--- src/rtl/id_ex_pipe_reg.sv ---
// ID/EX pipeline register with a built-in load-use interlock and a
// saturating stall-cycle counter.
//
// Flow control: stall acts as the inverse of "ready" toward the front end.
// An ID instruction (id_valid=1) is accepted at a rising edge only when
// stall=0 and flush=0. While stall=1 the front end must hold PC and IF/ID and
// keep presenting the same instruction. EX receives a bubble (ex_valid=0) on
// any edge where nothing is accepted.
module id_ex_pipe_reg #(
    parameter int DATA_W = 32,
    parameter int REG_AW = 5,
    parameter int CNT_W  = 16
) (
    input  logic              clk,
    input  logic              rst,
    input  logic              flush,
    input  logic              id_valid,
    input  logic [DATA_W-1:0] id_pc4,
    input  logic [DATA_W-1:0] id_rs_data,
    input  logic [DATA_W-1:0] id_rt_data,
    input  logic [DATA_W-1:0] id_imm,
    input  logic [REG_AW-1:0] id_rs,
    input  logic [REG_AW-1:0] id_rt,
    input  logic [REG_AW-1:0] id_rd,
    input  logic              id_RegDst,
    input  logic              id_RegWrite,
    input  logic              id_MemRead,
    input  logic              id_MemWrite,
    input  logic              id_MemtoReg,
    input  logic              id_Branch,
    input  logic              id_ALUSrc,
    input  logic [1:0]        id_ALUOp,
    output logic              ex_valid,
    output logic [DATA_W-1:0] ex_pc4,
    output logic [DATA_W-1:0] ex_rs_data,
    output logic [DATA_W-1:0] ex_rt_data,
    output logic [DATA_W-1:0] ex_imm,
    output logic [REG_AW-1:0] ex_rs,
    output logic [REG_AW-1:0] ex_rt,
    output logic [REG_AW-1:0] ex_rd,
    output logic              ex_RegDst,
    output logic              ex_RegWrite,
    output logic              ex_MemRead,
    output logic              ex_MemWrite,
    output logic              ex_MemtoReg,
    output logic              ex_Branch,
    output logic              ex_ALUSrc,
    output logic [1:0]        ex_ALUOp,
    output logic              stall,
    output logic [CNT_W-1:0]  stall_cnt
);

    logic usesRt;
    logic hazard;
    logic loadBubble;

    // Load-use detection: a load in EX whose nonzero destination is read by the ID instruction.
    always_comb begin
        usesRt     = ~id_ALUSrc | id_MemWrite | id_Branch;
        hazard     = id_valid & ex_valid & ex_MemRead & (ex_rt != '0) &
                     ((ex_rt == id_rs) | (usesRt & (ex_rt == id_rt)));
        // A squashed instruction must never hold the front end.
        stall      = hazard & ~flush;
        loadBubble = flush | stall | ~id_valid;
    end

    // Valid bit and control word: cleared to a clean bubble whenever nothing is accepted.
    always_ff @(posedge clk) begin
        if (rst || loadBubble) begin
            ex_valid    <= 1'b0;
            ex_RegDst   <= 1'b0;
            ex_RegWrite <= 1'b0;
            ex_MemRead  <= 1'b0;
            ex_MemWrite <= 1'b0;
            ex_MemtoReg <= 1'b0;
            ex_Branch   <= 1'b0;
            ex_ALUSrc   <= 1'b0;
            ex_ALUOp    <= 2'b00;
        end else begin
            ex_valid    <= 1'b1;
            ex_RegDst   <= id_RegDst;
            ex_RegWrite <= id_RegWrite;
            ex_MemRead  <= id_MemRead;
            ex_MemWrite <= id_MemWrite;
            ex_MemtoReg <= id_MemtoReg;
            ex_Branch   <= id_Branch;
            ex_ALUSrc   <= id_ALUSrc;
            ex_ALUOp    <= id_ALUOp;
        end
    end

    // Data and specifier fields: loaded every edge; meaningless while ex_valid=0.
    always_ff @(posedge clk) begin
        if (rst) begin
            ex_pc4     <= '0;
            ex_rs_data <= '0;
            ex_rt_data <= '0;
            ex_imm     <= '0;
            ex_rs      <= '0;
            ex_rt      <= '0;
            ex_rd      <= '0;
        end else begin
            ex_pc4     <= id_pc4;
            ex_rs_data <= id_rs_data;
            ex_rt_data <= id_rt_data;
            ex_imm     <= id_imm;
            ex_rs      <= id_rs;
            ex_rt      <= id_rt;
            ex_rd      <= id_rd;
        end
    end

    // Stall-cycle counter: counts edges with stall=1, sticks at all-ones.
    always_ff @(posedge clk) begin
        if (rst) begin
            stall_cnt <= '0;
        end else if (stall && (stall_cnt != '1)) begin
            stall_cnt <= stall_cnt + CNT_W'(1);
        end
    end

endmodule

--- config.mk ---
export PLATFORM = asap7
export DESIGN_NAME = id_ex_pipe_reg
export DESIGN_NICKNAME = d
export VERILOG_FILES = /design/src/rtl/id_ex_pipe_reg.sv
export SDC_FILE = /design/constraint.sdc
export NUM_CORES = 1
export LEC_CHECK = 0
export ABC_AREA = 1
export BUFFER_PORTS_ARGS = -buffer_cell BUFx2_ASAP7_75t_R
export CAP_MARGIN = 10
export CORE_UTILIZATION = 48
export CORNER = WC
export CTS_CLUSTER_SIZE = 20
export DETAILED_ROUTE_END_ITERATION = 7
export GPL_TIMING_DRIVEN = 0
export HOLD_SLACK_MARGIN = 15.0
export PLACE_DENSITY = 0.86
export SETUP_SLACK_MARGIN = 40.0
export SLEW_MARGIN = 20
export SYNTH_ARGS = -nofsm -noshare
export SYNTH_HDL_FRONTEND = slang
export SYNTH_SLANG_ARGS = --single-unit
--- constraint.sdc ---
# times in ps, capacitances in fF
create_clock -name clk -period 470 [get_ports clk]
set_input_delay 47 -clock clk [delete_from_list [all_inputs] [get_ports clk]]
set_output_delay 47 -clock clk [all_outputs]
set_load 1 [all_outputs]
# Word level (Yosys, flattened, before mapping)
# Cells that the tools add are included.
# Widths: inputs -> output; s select.
totals:
  register_bits: 169
  in_bits: 156
  output_inout_bits: 170
  wordCells: 39
classes:
  add_sub_neg: 1
  eq_ne: 3
  muxes: 1
  bitwise_logic: 14
  n_reduce_logical: 3
op_table:
  columns: ["cell", "n"]
  rows:
  - ["$add 16x1->16 const B", 1]
  - ["$ne 16x16->1 const B", 1]
  - ["$eq 5x5->1", 2]
  - ["$and 1x1->1", 6]
  - ["$or 1x1->1", 5]
  - ["$reduce_bool 5->1", 1]
  - ["$not 1->1", 3]
  - ["$logic_and 1x1->1", 1]
  - ["$logic_or 1x1->1", 1]
  - ["$mux 1", 1]

# Logic depth before layout (Yosys ltp)
# Gate-level depths: netlist (run 1).
logic_depth:
  depth_word: 11
  ltp_mapped: 10
  depth_no_buf: 8

# Worst setup path before layout (run 1)
# Ideal clock, no wire load.
synth_timing:
  path_type: "flip-flop to flip-flop"
  from: "reg stall_cnt[0]"
  to: "reg stall_cnt[14]"
  setup_ps: 29.9
  arrival_time_ps: 359.3
  t_required_ps: 440.1
  slack_ps: 80.8
  stages_incl_launch_ff: 8
  path_buffers: 1
  period_less_slack_ps: 389.2
  path_cell_list: "DFFHQNx1 > NOR2x2 > NAND2x2 > NOR3x2 > NAND3x2 > BUFx12f > NAND3x1 > AOI21x1"
synth_via:
  elab_chain_cells: 2
  word_cells_on_any_way: 3
  classes_between: "add/sub: 1; eq/ne: 1; reduce/logical: 1"
synth_lines:
  columns: ["element", "line", "rtl"]
  rows:
  - ["from (decl)", "50", "output logic [CNT_W-1:0] stall_cnt"]
  - ["from (signal assigned)", "118", "stall_cnt <= stall_cnt + CNT_W'(1);"]
  - ["branches (longest 2 deep; another with $add 16x1->16)", null, null]
# Parallel ways; which one is timed is not known.
# A chain may end at the register's enable or synchronous reset.

# Worst setup path after layout (run 1)
layout_timing:
  from: "reg ex_rt[3]"
  to: "out stall"
layout_via:
  elab_chain_cells: 5
  word_cells_on_any_way: 8
  classes_between: "eq/ne: 2; bitwise: 5; reduce/logical: 1"
layout_lines:
  columns: ["element", "line", "rtl"]
  rows:
  - ["from (decl)", "39", "output logic [REG_AW-1:0] ex_rt,"]
  - ["from (signal assigned)", "108", "ex_rt <= id_rt;"]
  - ["$eq 5x5->1", "61", "((ex_rt == id_rs) | (usesRt & (ex_rt == id_rt)));"]
  - ["$and 1x1->1", "61", null]
  - ["$or 1x1->1", "61", null]
  - ["$and 1x1->1 *", "60", "hazard = id_valid & ex_valid & ex_MemRead & (ex_rt != '0) &"]
  - ["$and 1x1->1 *", "63", "stall = hazard & ~flush;"]
  - ["to (decl)", "49", "output logic stall,"]
# Mark *: on every way between the ends. The rest lies on a longest branch, timed or not.

==> reports/qor.yml, run 1 <==
maxSlewHeadroom_pct: 65.8
ys_ff_latch: 169
die_w_um: 15.5
ys_warn_count: 1
htreeDepth: 4
synth.largest_area_cell: "DFFHQNx1"
reg2reg_depth: 10
crit_path_end_kind: "primary output"
rrSetupSlack_ps: -0.04
finalCritPeriodShare_pct: 105
post_synth.cell_area_avg_um2: 0.138
wl_m2_mm: 1.05
cts.path.max_buffers: 2
setup_ws_ps: -23.9
io_buffers: 324
synthXorXnorAreaFrac_pct: 3.83
slew_violations: 0
failed_checks: "negative setup slack"
synthTopCellsByArea: "DFFHQNx1 (56%), AND2x2 (15%), INVx1 (8.5%)"
skew_ps: 10.6
reg2reg_from: "ex_rt[3]"
clk_latency_ps: 128
fp.dieH_um: 15.5
grt_max_degree: 19
critPathMaxFanout: 3
crit_slowest_cell: "DFFHQNx1"
cp-start-kind: "flop"
place_congestion: 0.551
hold_depth: 5
min_period_ps: 494
yosysUniqueCellTypes: 25
critPathMaxStageDelay_ps: 101
dieArea_um2: 241
cts_tree: "done"
clock-sinks: 169
dr.pass1.iters: 4
min_path_type: "in2reg"
grt-ovfl-total: 0
irDropWorstVdd_v: 0.00264
crit_arrival_ps: 447
coreArea_um2: 179
dpl_worst_slack_ps: 54.8
hp-start: "flush"
nNetsFinal: 1604
root_buffer: "BUFx4"
dr_wl_m3_mm: 1.85
syn-cell-area_um2: 88.0
rsz0062_at_grt: "yes"
vias: 9375
syn_nets: 795
maxCapViolations: 0
grt_use_total_pct: 13.5
antenna_cells: 0
syn-instance-count: 639
wl_per_cell_um: 2.40
num-fill-cells: 488
io_pins: 326
crit_type: "reg2out"
drc: 0
viasPerCell: 6.01
wl_m4_um: 593
synth_comb_area_leader: "simple AND/OR/NAND/NOR gates"
hold_violations: 0
required_ps: 423
crit_buf_inv: 4
grt_first_pass_wirelength_mm: 4.05
powerDensity_nw_per_um2: 5100
design_power_total_w: 0.000792
tightest_slew_ps: 109
final-seq-area_um2: 49.3
grt_pass1_vias: 7630
row_count: 49
synthAdderAreaFrac_pct: 0
yosysSeqAreaShare_pct: 56.0
min_to: "ex_RegDst"
crit_chain: "INVx1, OR3x1, OAI21x1, AOI21x1, BUFx10, BUFx12f, BUFx6f"
wl_mm: 3.75
ant_nets: 0
floorplan.initialDensity_pct: 49.2
fmax_mhz: 2020
outcome: "finished, violations left"
cts_buffers: 17
synthSimpleGateAreaFrac_pct: 23.0
synth-compound-area-share_pct: 4.77
syn_to_final_growth_pct: 76.6
drtIter0Drc: 150
r2r-end: "stall_cnt[10]"
setup_viol: 2
cpLargestDelayFamily: "buffers and inverters"
yosys.area.top_type_share_pct: 56.0
leakagePower_nw: 2060
dp_hpwl_mm: 1.66
clk_pin_slew_ps: 30
multi_input_area_um2: 27.8
drive_above_1_share_pct: 70.4
-- stage by stage --
step           area (um2)  hold slack [ps]  instances  TNS [ps]  util, %
5_1_grt               155             13.5       1559     -67.0     87.0
4_1_cts               138            -50.7       1317     -13.5     77.1
3_5_place_dp          114             65.5       1061         0     64.1
3_3_place_gp          114             65.4       1061         0     64.1
6_report              155             18.1       1559     -23.9     87.0
2_1_floorplan        88.0             50.9        639         0        -
-- layer usage --
metal / vias up / global-route usage (%) / share of wire [%]
M1: 3413 / - / -
M6: 0 / 0 / 0.053
M2: 4665 / 24.4 / 28
M4: 240 / 7.84 / 16
M5: 4 / 6.15 / 6.8
M3: 1053 / 28.0 / 49
M7: - / 0 / 0
-- worst register-to-register path, delay by kind of cell (launching register included) --
family	cells	stage delay [ps]
buffers and inverters	5	200
flip-flops	1	101
AO/OA/AOI/OAI	4	90
AND/OR/NAND/NOR	1	53
-- state kept, by name, summed over array words and instances, names as in the netlist --
| register | count |
|---|---|
| stall_cnt | 16 |
| ex_ALUOp | 2 |
| ex_rs_data | 32 |
| ex_pc4 | 32 |
| ex_rs | 5 |
| ex_MemRead | 1 |
| ex_rt_data | 32 |
| ex_imm | 32 |
| ex_rd | 5 |
| ex_valid | 1 |
| ex_MemWrite | 1 |
| ex_RegDst | 1 |
| ex_ALUSrc | 1 |
| ex_rt | 5 |
| ex_Branch | 1 |
| ex_RegWrite | 1 |
| ex_MemtoReg | 1 |
-- layout by cell type (no fill, tap or decap), types with 2 or more instances in the layout --
| cell type | Yosys | final |
|---|---|---|
| BUFx2 | 18 | 807 |
| INVx1 | 170 | 170 |
| DFFHQNx1 | 169 | 169 |
| AND2x2 | 149 | 149 |
| OAI21x1 | 18 | 18 |
| AOI21x1 | 18 | 18 |
| NAND3x1 | 17 | 17 |
| BUFx10 | 1 | 17 |
| NOR2x1 | 16 | 16 |
| AND3x1 | 13 | 13 |
| XOR2x2 | 12 | 12 |
| XNOR2x2 | 9 | 9 |
| NAND2x1 | 8 | 8 |
| INVx2 | 5 | 5 |
| INVx5 | 0 | 5 |
| BUFx12f | 4 | 4 |
| BUFx6f | 2 | 3 |
| INVx6 | 2 | 3 |
| CKINVDCx6p67 | 0 | 3 |
| CKINVDCx8 | 0 | 2 |
-- cells in the mapped netlist, drive strengths merged --
| master | number |
|---|---|
| INV | 178 |
| XOR2 | 12 |
| NOR3 | 2 |
| NOR2 | 17 |
| NAND2 | 9 |
| AOI21 | 18 |
| AND3 | 13 |
| AND4 | 1 |
| NAND3 | 18 |
| AND2 | 149 |
| BUF | 25 |
| OAI21 | 18 |
| DFFHQN | 169 |
| OR3 | 1 |
| XNOR2 | 9 |
-- cell type report --
class	count	area share (%)
plain buffers	25	1.84
clock buffers	18	2.24
clock inverters	14	2.19
inverters	178	5.17
multi-input cells	267	17.9
flip-flops and latches	169	31.7
well taps	98	1.84
repair buffers	790	37.1
-- cells by family (layout without fill, tap and decap cells) --
logic type	after synthesis	count (layout)
and+or+nand+nor	210	210
buffers and inverters	203	1025
DFF	169	169
AOI/OAI and AO/OA	36	36
xor gates and xnor gates	21	21
-- power by group --
part	switching (W)	internal, W	total [W]
clock network	0.000163	0.000141	0.000304
logic	0.0000512	0.0000831	0.000136
registers	0.00000716	0.000344	0.000352
total	0.000221	0.000568	0.000792
-- repair_timing --
action | CTS | global route
resized for setup | 3 | 0
setup endpoints to repair | 1 | 25
pin swaps | 4 | 0
endpoints found under the hold margin | 166 | 84
setup buffers | 2 | 3
hold buffers | 222 | 239
-- worst max path at each step --
stage,start,slack (ps),cells past startpoint,to
6_report,ex_rt[3],-24,7,stall
5_1_grt,ex_rt[0],-35,7,stall
4_1_cts,ex_rt[4],-14,7,stall
3_5_place_dp,stall_cnt[0],55,7,stall_cnt[4]
3_3_place_gp,stall_cnt[0],59,7,stall_cnt[7]
2_1_floorplan,stall_cnt[0],81,7,stall_cnt[14]
(Power assumes the default switching activity.)
==> inputs of run 2 (changes only) <==
Settings changed: CORE_UTILIZATION 48 to 35, PLACE_DENSITY 0.86 to 0.67.
==> run 2 against run 1 <==
  * The run still ends with negative setup slack unresolved
  * Core utilization shrank 24 points
  * Hold slack gained 2.4 ps
  * Sequential power is essentially flat
  * Non-clock buffer count grew 1
==> reports/qor.yml, run 2 (synthesized netlist as in run 1, its figures left out) <==
critPathMaxFanout: 4  # +1
leakagePower_nw: 2070  # +0.44%
placed_area_um2: 115  # +0.46%
drive_above_1_share_pct: 70.4  # unchanged
drtIter0Drc: 92  # -39%
comb_power_share_pct: 16.3  # -0.8 points
root_buffer: "BUFx4"
hold_ws_ps: 20.4  # +2.36 ps
rsz0062_at_grt: "yes"
die_w_um: 17.9  # +15%
cts.path.max_buffers: 2  # unchanged
crit_arrival_ps: 434  # -13 ps
p_sw_share_pct: 25.9  # -2.1 points
hold_depth: 4  # -1
stdcell_area_um2: 156  # +0.54%
final_cell_mix: "BUFx2 (808), INVx1 (170), DFFHQNx1 (169)"
crit_path_end_kind: "primary output"
wl_per_cell_um: 1.72  # -28%
outcome: "finished, violations left"
cp-start-kind: "flop"
reg2reg_depth: 9  # -1
crit_type: "reg2out"
cts_buffers: 17  # unchanged
maxCapViolations: 0  # unchanged
design_power_total_w: 0.000788  # -0.51%
grt_max_degree: 19  # unchanged
irDropWorstVdd_v: 0.00246  # -6.7%
coreArea_um2: 248  # +39%
p_int_w: 0.000582  # +2.3%
grt-ovfl-total: 0  # unchanged
tightest_slew_ps: 106  # -3.05 ps
dp_hpwl_mm: 1.66  # +0.42%
finalCritPeriodShare_pct: 102  # -2.7 points
min_path_type: "in2reg"
p_clk_share_pct: 39.2  # +0.8 points
powerDensity_nw_per_um2: 5040  # -1.0%
grt_use_total_pct: 8.67  # -4.9 points
mostFrequentLayoutCell: "BUFx2"
vias: 8289  # -12%
p_switching_w: 0.000204  # -7.8%
slew_violations: 0  # unchanged
setup_ws_ps: -11.1  # +12.8 ps
dpl_worst_slack_ps: 54.5  # -0.262 ps
p_seq_share_pct: 44.5  # about the same
final-seq-area_um2: 49.3  # unchanged
htreeDepth: 4  # unchanged
nNetsFinal: 1605  # +0.062%
skew_ps: 16.2  # +5.62 ps
grt_first_pass_wirelength_mm: 3.48  # -14%
grt_pass1_vias: 7020  # -8.0%
tns_ps: -11.1  # +12.9 ps
antenna_cells: 0  # unchanged
dieArea_um2: 319  # +32%
maxSlewHeadroom_pct: 66.8  # +0.95 points
dr.pass1.iters: 2  # -2
clock-sinks: 169  # unchanged
failed_checks: "negative setup slack"
floorplan.initialDensity_pct: 35.5  # -14 points
multi_input_area_um2: 27.8  # unchanged
num-fill-cells: 1095  # +120%
clk_pin_slew_ps: 28  # -2 ps
required_ps: 423  # about the same
fp.dieH_um: 17.9  # +15%
setup_viol: 1  # -1
ant_nets: 0  # unchanged
place_congestion: 0.526  # -4.6%
syn_to_final_growth_pct: 77.6
min_period_ps: 481  # -12.8 ps
drc: 0  # unchanged
wl_mm: 2.72  # -28%
io_pins: 326  # unchanged
io_buffers: 324  # unchanged
viasPerCell: 5.26  # -13%
fmax_mhz: 2080  # +2.7%
cts_tree: "done"
hold_violations: 0  # unchanged
row_count: 58  # +18%
clk_latency_ps: 132  # +4 ps
==> run 2: power by group through the flow <==
| stage | combinational (W) | sequential (W) | clock (W) |
|---|---|---|---|
| 3_3_place_gp | 0.0000747 | 0.000361 | 0 |
| 3_5_place_dp | 0.0000752 | 0.000361 | 0 |
| 4_1_cts | 0.0000998 | 0.000350 | 0.000310 |
| 2_1_floorplan | 0.0000364 | 0.000360 | 0 |
| 5_1_grt | 0.000134 | 0.000351 | 0.000323 |
| 6_report | 0.000129 | 0.000350 | 0.000309 |
==> run 2: path summary, 6_finish.rpt <==
kind / start / endpoint / slack [ps]
worst min-delay path: id_valid / ex_RegDst / 20
worst max-delay path: ex_rt[4] / stall / -11
worst min register to register: stall_cnt[8] / stall_cnt[8] / 103
worst max register to register: ex_rt[4] / ex_Branch / 16
==> run 2: cell type report <==
class,count,area share [%]
clock inverter,13,2.12
sequential,169,31.6
tap,116,2.17
buffer,25,1.83
clock buffer,18,2.44
inverter,178,5.14
multi-input combinational,267,17.8
timing repair buffer,791,37.0
==> run 2: layer usage <==
| layer | GRT usage [%] | vias to the layer above | routed length (um) |
|---|---|---|---|
| M1 | - | 3414 | - |
| M2 | 17.7 | 4114 | 911 |
| M3 | 16.6 | 586 | 1330 |
| M4 | 3.75 | 175 | 311 |
| M5 | 4.73 | 0 | 159 |
| M6 | 0 | 0 | 0 |
| M7 | 0 | - | 0 |
==> run 2: critical path, cell delays in order (launching register included) <==
cell and delay (ps):
DFFHQNx1 98, XNOR2x2 55, NOR2x1 19, NAND3x1 29
AOI21x1 21, BUFx10 38, BUFx12f 25, BUFx6f 24
==> run 2: what timing repair did <==
action                     in CTS  in global routing
pin swaps                       6                  1
setup endpoints to repair       1                 27
gates resized for setup         3                  0
setup buffers                   3                  4
hold endpoints to repair      166                 84
hold buffers                  224                236
==> run 2: stage by stage <==
stage	cells	utilization, %
floorplan	639	-
CTS	1337	56.0
global route	1577	63.0
finish	1577	63.0
detailed placement	1079	46.4
global placement	1079	46.4
==> inputs of run 3 (changes only) <==
Settings changed: PLACE_DENSITY 0.67 to unset, PLACE_DENSITY_LB_ADDON set to 0.15.
==> run 3 against run 2 <==
  * The flow still finishes with violations (negative setup slack)
  * Critical path type unchanged
  * Core utilization is 0.13 points higher
  * Clock skew is 5.8 ps lower
  * Register-to-register slack worse by 3 ps
  * Count of clock-buffer cells in the layout is 1 higher
  * Non-clock buffer count stayed put
  * Critical endpoint unchanged
  * Final cell count hardly changed
  * Worst setup slack worse by 3.6 ps
==> reports/qor.yml, run 3 (synthesized netlist as in run 1, its figures left out) <==
outcome: "finished, violations left"
failed_checks: "negative setup slack"
wl_mm: 2.59  # -4.8%
drive_above_1_share_pct: 70.5  # about the same
vias: 8088  # -2.4%
num-fill-cells: 1167  # +6.6%
finalCritPeriodShare_pct: 103  # +0.76 points
hold_violations: 0  # unchanged
crit_type: "reg2out"
wl_per_cell_um: 1.64  # -4.9%
tightest_slew_ps: 106  # -0.0529 ps
required_ps: 423  # about the same
grt_pass1_vias: 6950  # -1.0%
ant_nets: 0  # unchanged
maxCapViolations: 0  # unchanged
min_period_ps: 485  # +3.57 ps
p_seq_share_pct: 44.4  # about the same
skew_ps: 10.4  # -5.81 ps
coreArea_um2: 248  # unchanged
die_w_um: 17.9  # unchanged
io_pins: 326  # unchanged
io_buffers: 324  # unchanged
wl_m2_um: 879  # -3.5%
crit_arrival_ps: 438  # +4 ps
syn_to_final_growth_pct: 77.9
p_int_w: 0.000584  # +0.35%
cp-start-kind: "flop"
min_path_type: "in2reg"
dieArea_um2: 319  # unchanged
dpl_worst_slack_ps: 50.8  # -3.78 ps
grt_use_total_pct: 8.51  # -0.15 points
p_sw_share_pct: 25.6  # -0.26 points
floorplan.initialDensity_pct: 35.5  # unchanged
crit_path_end_kind: "primary output"
cts.path.max_buffers: 2  # unchanged
slew_violations: 0  # unchanged
p_clk_share_pct: 39.4  # +0.2 points
clk_pin_slew_ps: 28  # about the same
fmax_mhz: 2060  # -0.74%
dr_wl_m3_mm: 1.27  # -4.9%
comb_power_share_pct: 16.2  # about the same
place_congestion: 0.537  # +2.1%
final_cell_mix: "BUFx2 (807), INVx1 (170), DFFHQNx1 (169)"
dp_hpwl_mm: 1.65  # -0.68%
rsz0062_at_grt: "yes"
leakagePower_nw: 2070  # about the same
row_count: 58  # unchanged
cts_tree: "done"
fp.dieH_um: 17.9  # unchanged
grt-ovfl-total: 0  # unchanged
wl_m4_um: 267  # -14%
viasPerCell: 5.13  # -2.5%
drc: 0  # unchanged
cts_buffers: 17  # unchanged
dr.pass1.iters: 4  # +2
drtIter0Drc: 115  # +25%
setup_ws_ps: -14.6  # -3.57 ps
final_core_util_pct: 63.2  # +0.13 points
root_buffer: "BUFx4"
grt_max_degree: 19  # unchanged
powerDensity_nw_per_um2: 5030  # -0.20%
antenna_cells: 0  # unchanged
p_switching_w: 0.000202  # -0.98%
mostFrequentLayoutCell: "BUFx2"
nNetsFinal: 1605  # unchanged
htreeDepth: 4  # unchanged
irDropWorstVdd_v: 0.00278  # +13%
clk_latency_ps: 127  # -4 ps
setup_viol: 1  # unchanged
clock-sinks: 169  # unchanged
grt_first_pass_wirelength_mm: 3.41  # -2.1%
maxSlewHeadroom_pct: 66.8  # about the same
critPathMaxFanout: 4  # unchanged
[run 3: cell types whose count changed in the layout (fill, tap and decap cells not counted)]
cell / change
CKINVDCx10: -1
INVx5: -2
INVx3: +1
BUFx3: +1
BUFx4f: +1
CKINVDCx5p33: +1
CKINVDCx6p67: +1
BUFx2: -1
[run 3: timing repair]
action | 4_1_cts | 5_1_grt
gates resized for setup | 3 | 0
hold buffers | 224 | 236
endpoints found under the setup margin | 1 | 27
setup buffers | 4 | 3
pin swaps | 4 | 3
endpoints found under the hold margin | 166 | 84
[run 3: worst paths after layout]
kind	startpoint	depth (start not counted)	slack [ps]	end
worst max-delay path	ex_rt[4]	7	-15	stall
worst min-delay path	id_valid	4	20	ex_MemRead
worst max register to register	ex_rt[4]	9	13	ex_MemtoReg
worst min register to register	stall_cnt[8]	3	103	stall_cnt[8]
[run 3: power groups by stage]
stage | Combinational [W] | Sequential (W) | Clock [W]
floorplan | 0.0000364 | 0.000360 | 0
global placement | 0.0000747 | 0.000360 | 0
detailed placement | 0.0000749 | 0.000361 | 0
CTS | 0.0000997 | 0.000350 | 0.000314
global route | 0.000134 | 0.000350 | 0.000325
finish | 0.000128 | 0.000350 | 0.000310
[run 3: cell type report]
class                           count  area (um2)  share of cell area, %
Inverter                          178        8.03                   5.13
Multi-Input combinational cell    267        27.8                   17.8
Clock buffer                       19        3.92                   2.51
Timing Repair Buffer              791        57.8                   36.9
Buffer                             25        2.86                   1.83
Clock inverter                     13        3.50                   2.24
Sequential cell                   169        49.3                   31.5
Tap cell                          116        3.38                   2.16
[run 3: worst max-delay path, stage by stage, from the launching register on]
cell	delay, ps
DFFHQNx1	101
XNOR2x2	67
NOR2x1	22
NAND3x1	18
AOI21x1	24
BUFx10	36
BUFx12f	22
BUFx6f	20
[run 3: metrics by stage]
| stage | total power [W] | std cells | hold slack, ps | cell area (um2) | TNS, ps |
|---|---|---|---|---|---|
| floorplan | 0.000396 | 639 | 50.9 | 88.0 | 0 |
| global placement | 0.000435 | 1079 | 66.7 | 115 | 0 |
| finish | 0.000788 | 1578 | 19.8 | 157 | -14.6 |
| global route | 0.000809 | 1578 | 17.1 | 157 | -46.6 |
| CTS | 0.000763 | 1339 | -53.4 | 139 | -23.6 |
| detailed placement | 0.000435 | 1079 | 66.8 | 115 | 0 |
[run 3: per-layer routing]
layer | part of all wire, % | up-vias | track usage (%)
M1 | - | 3415 | -
M2 | 34 | 3971 | 16.8
M3 | 49 | 511 | 16.1
M4 | 10 | 191 | 4.22
M5 | 6.7 | 0 | 5.13
M6 | 0 | 0 | 0
M7 | 0 | - | 0
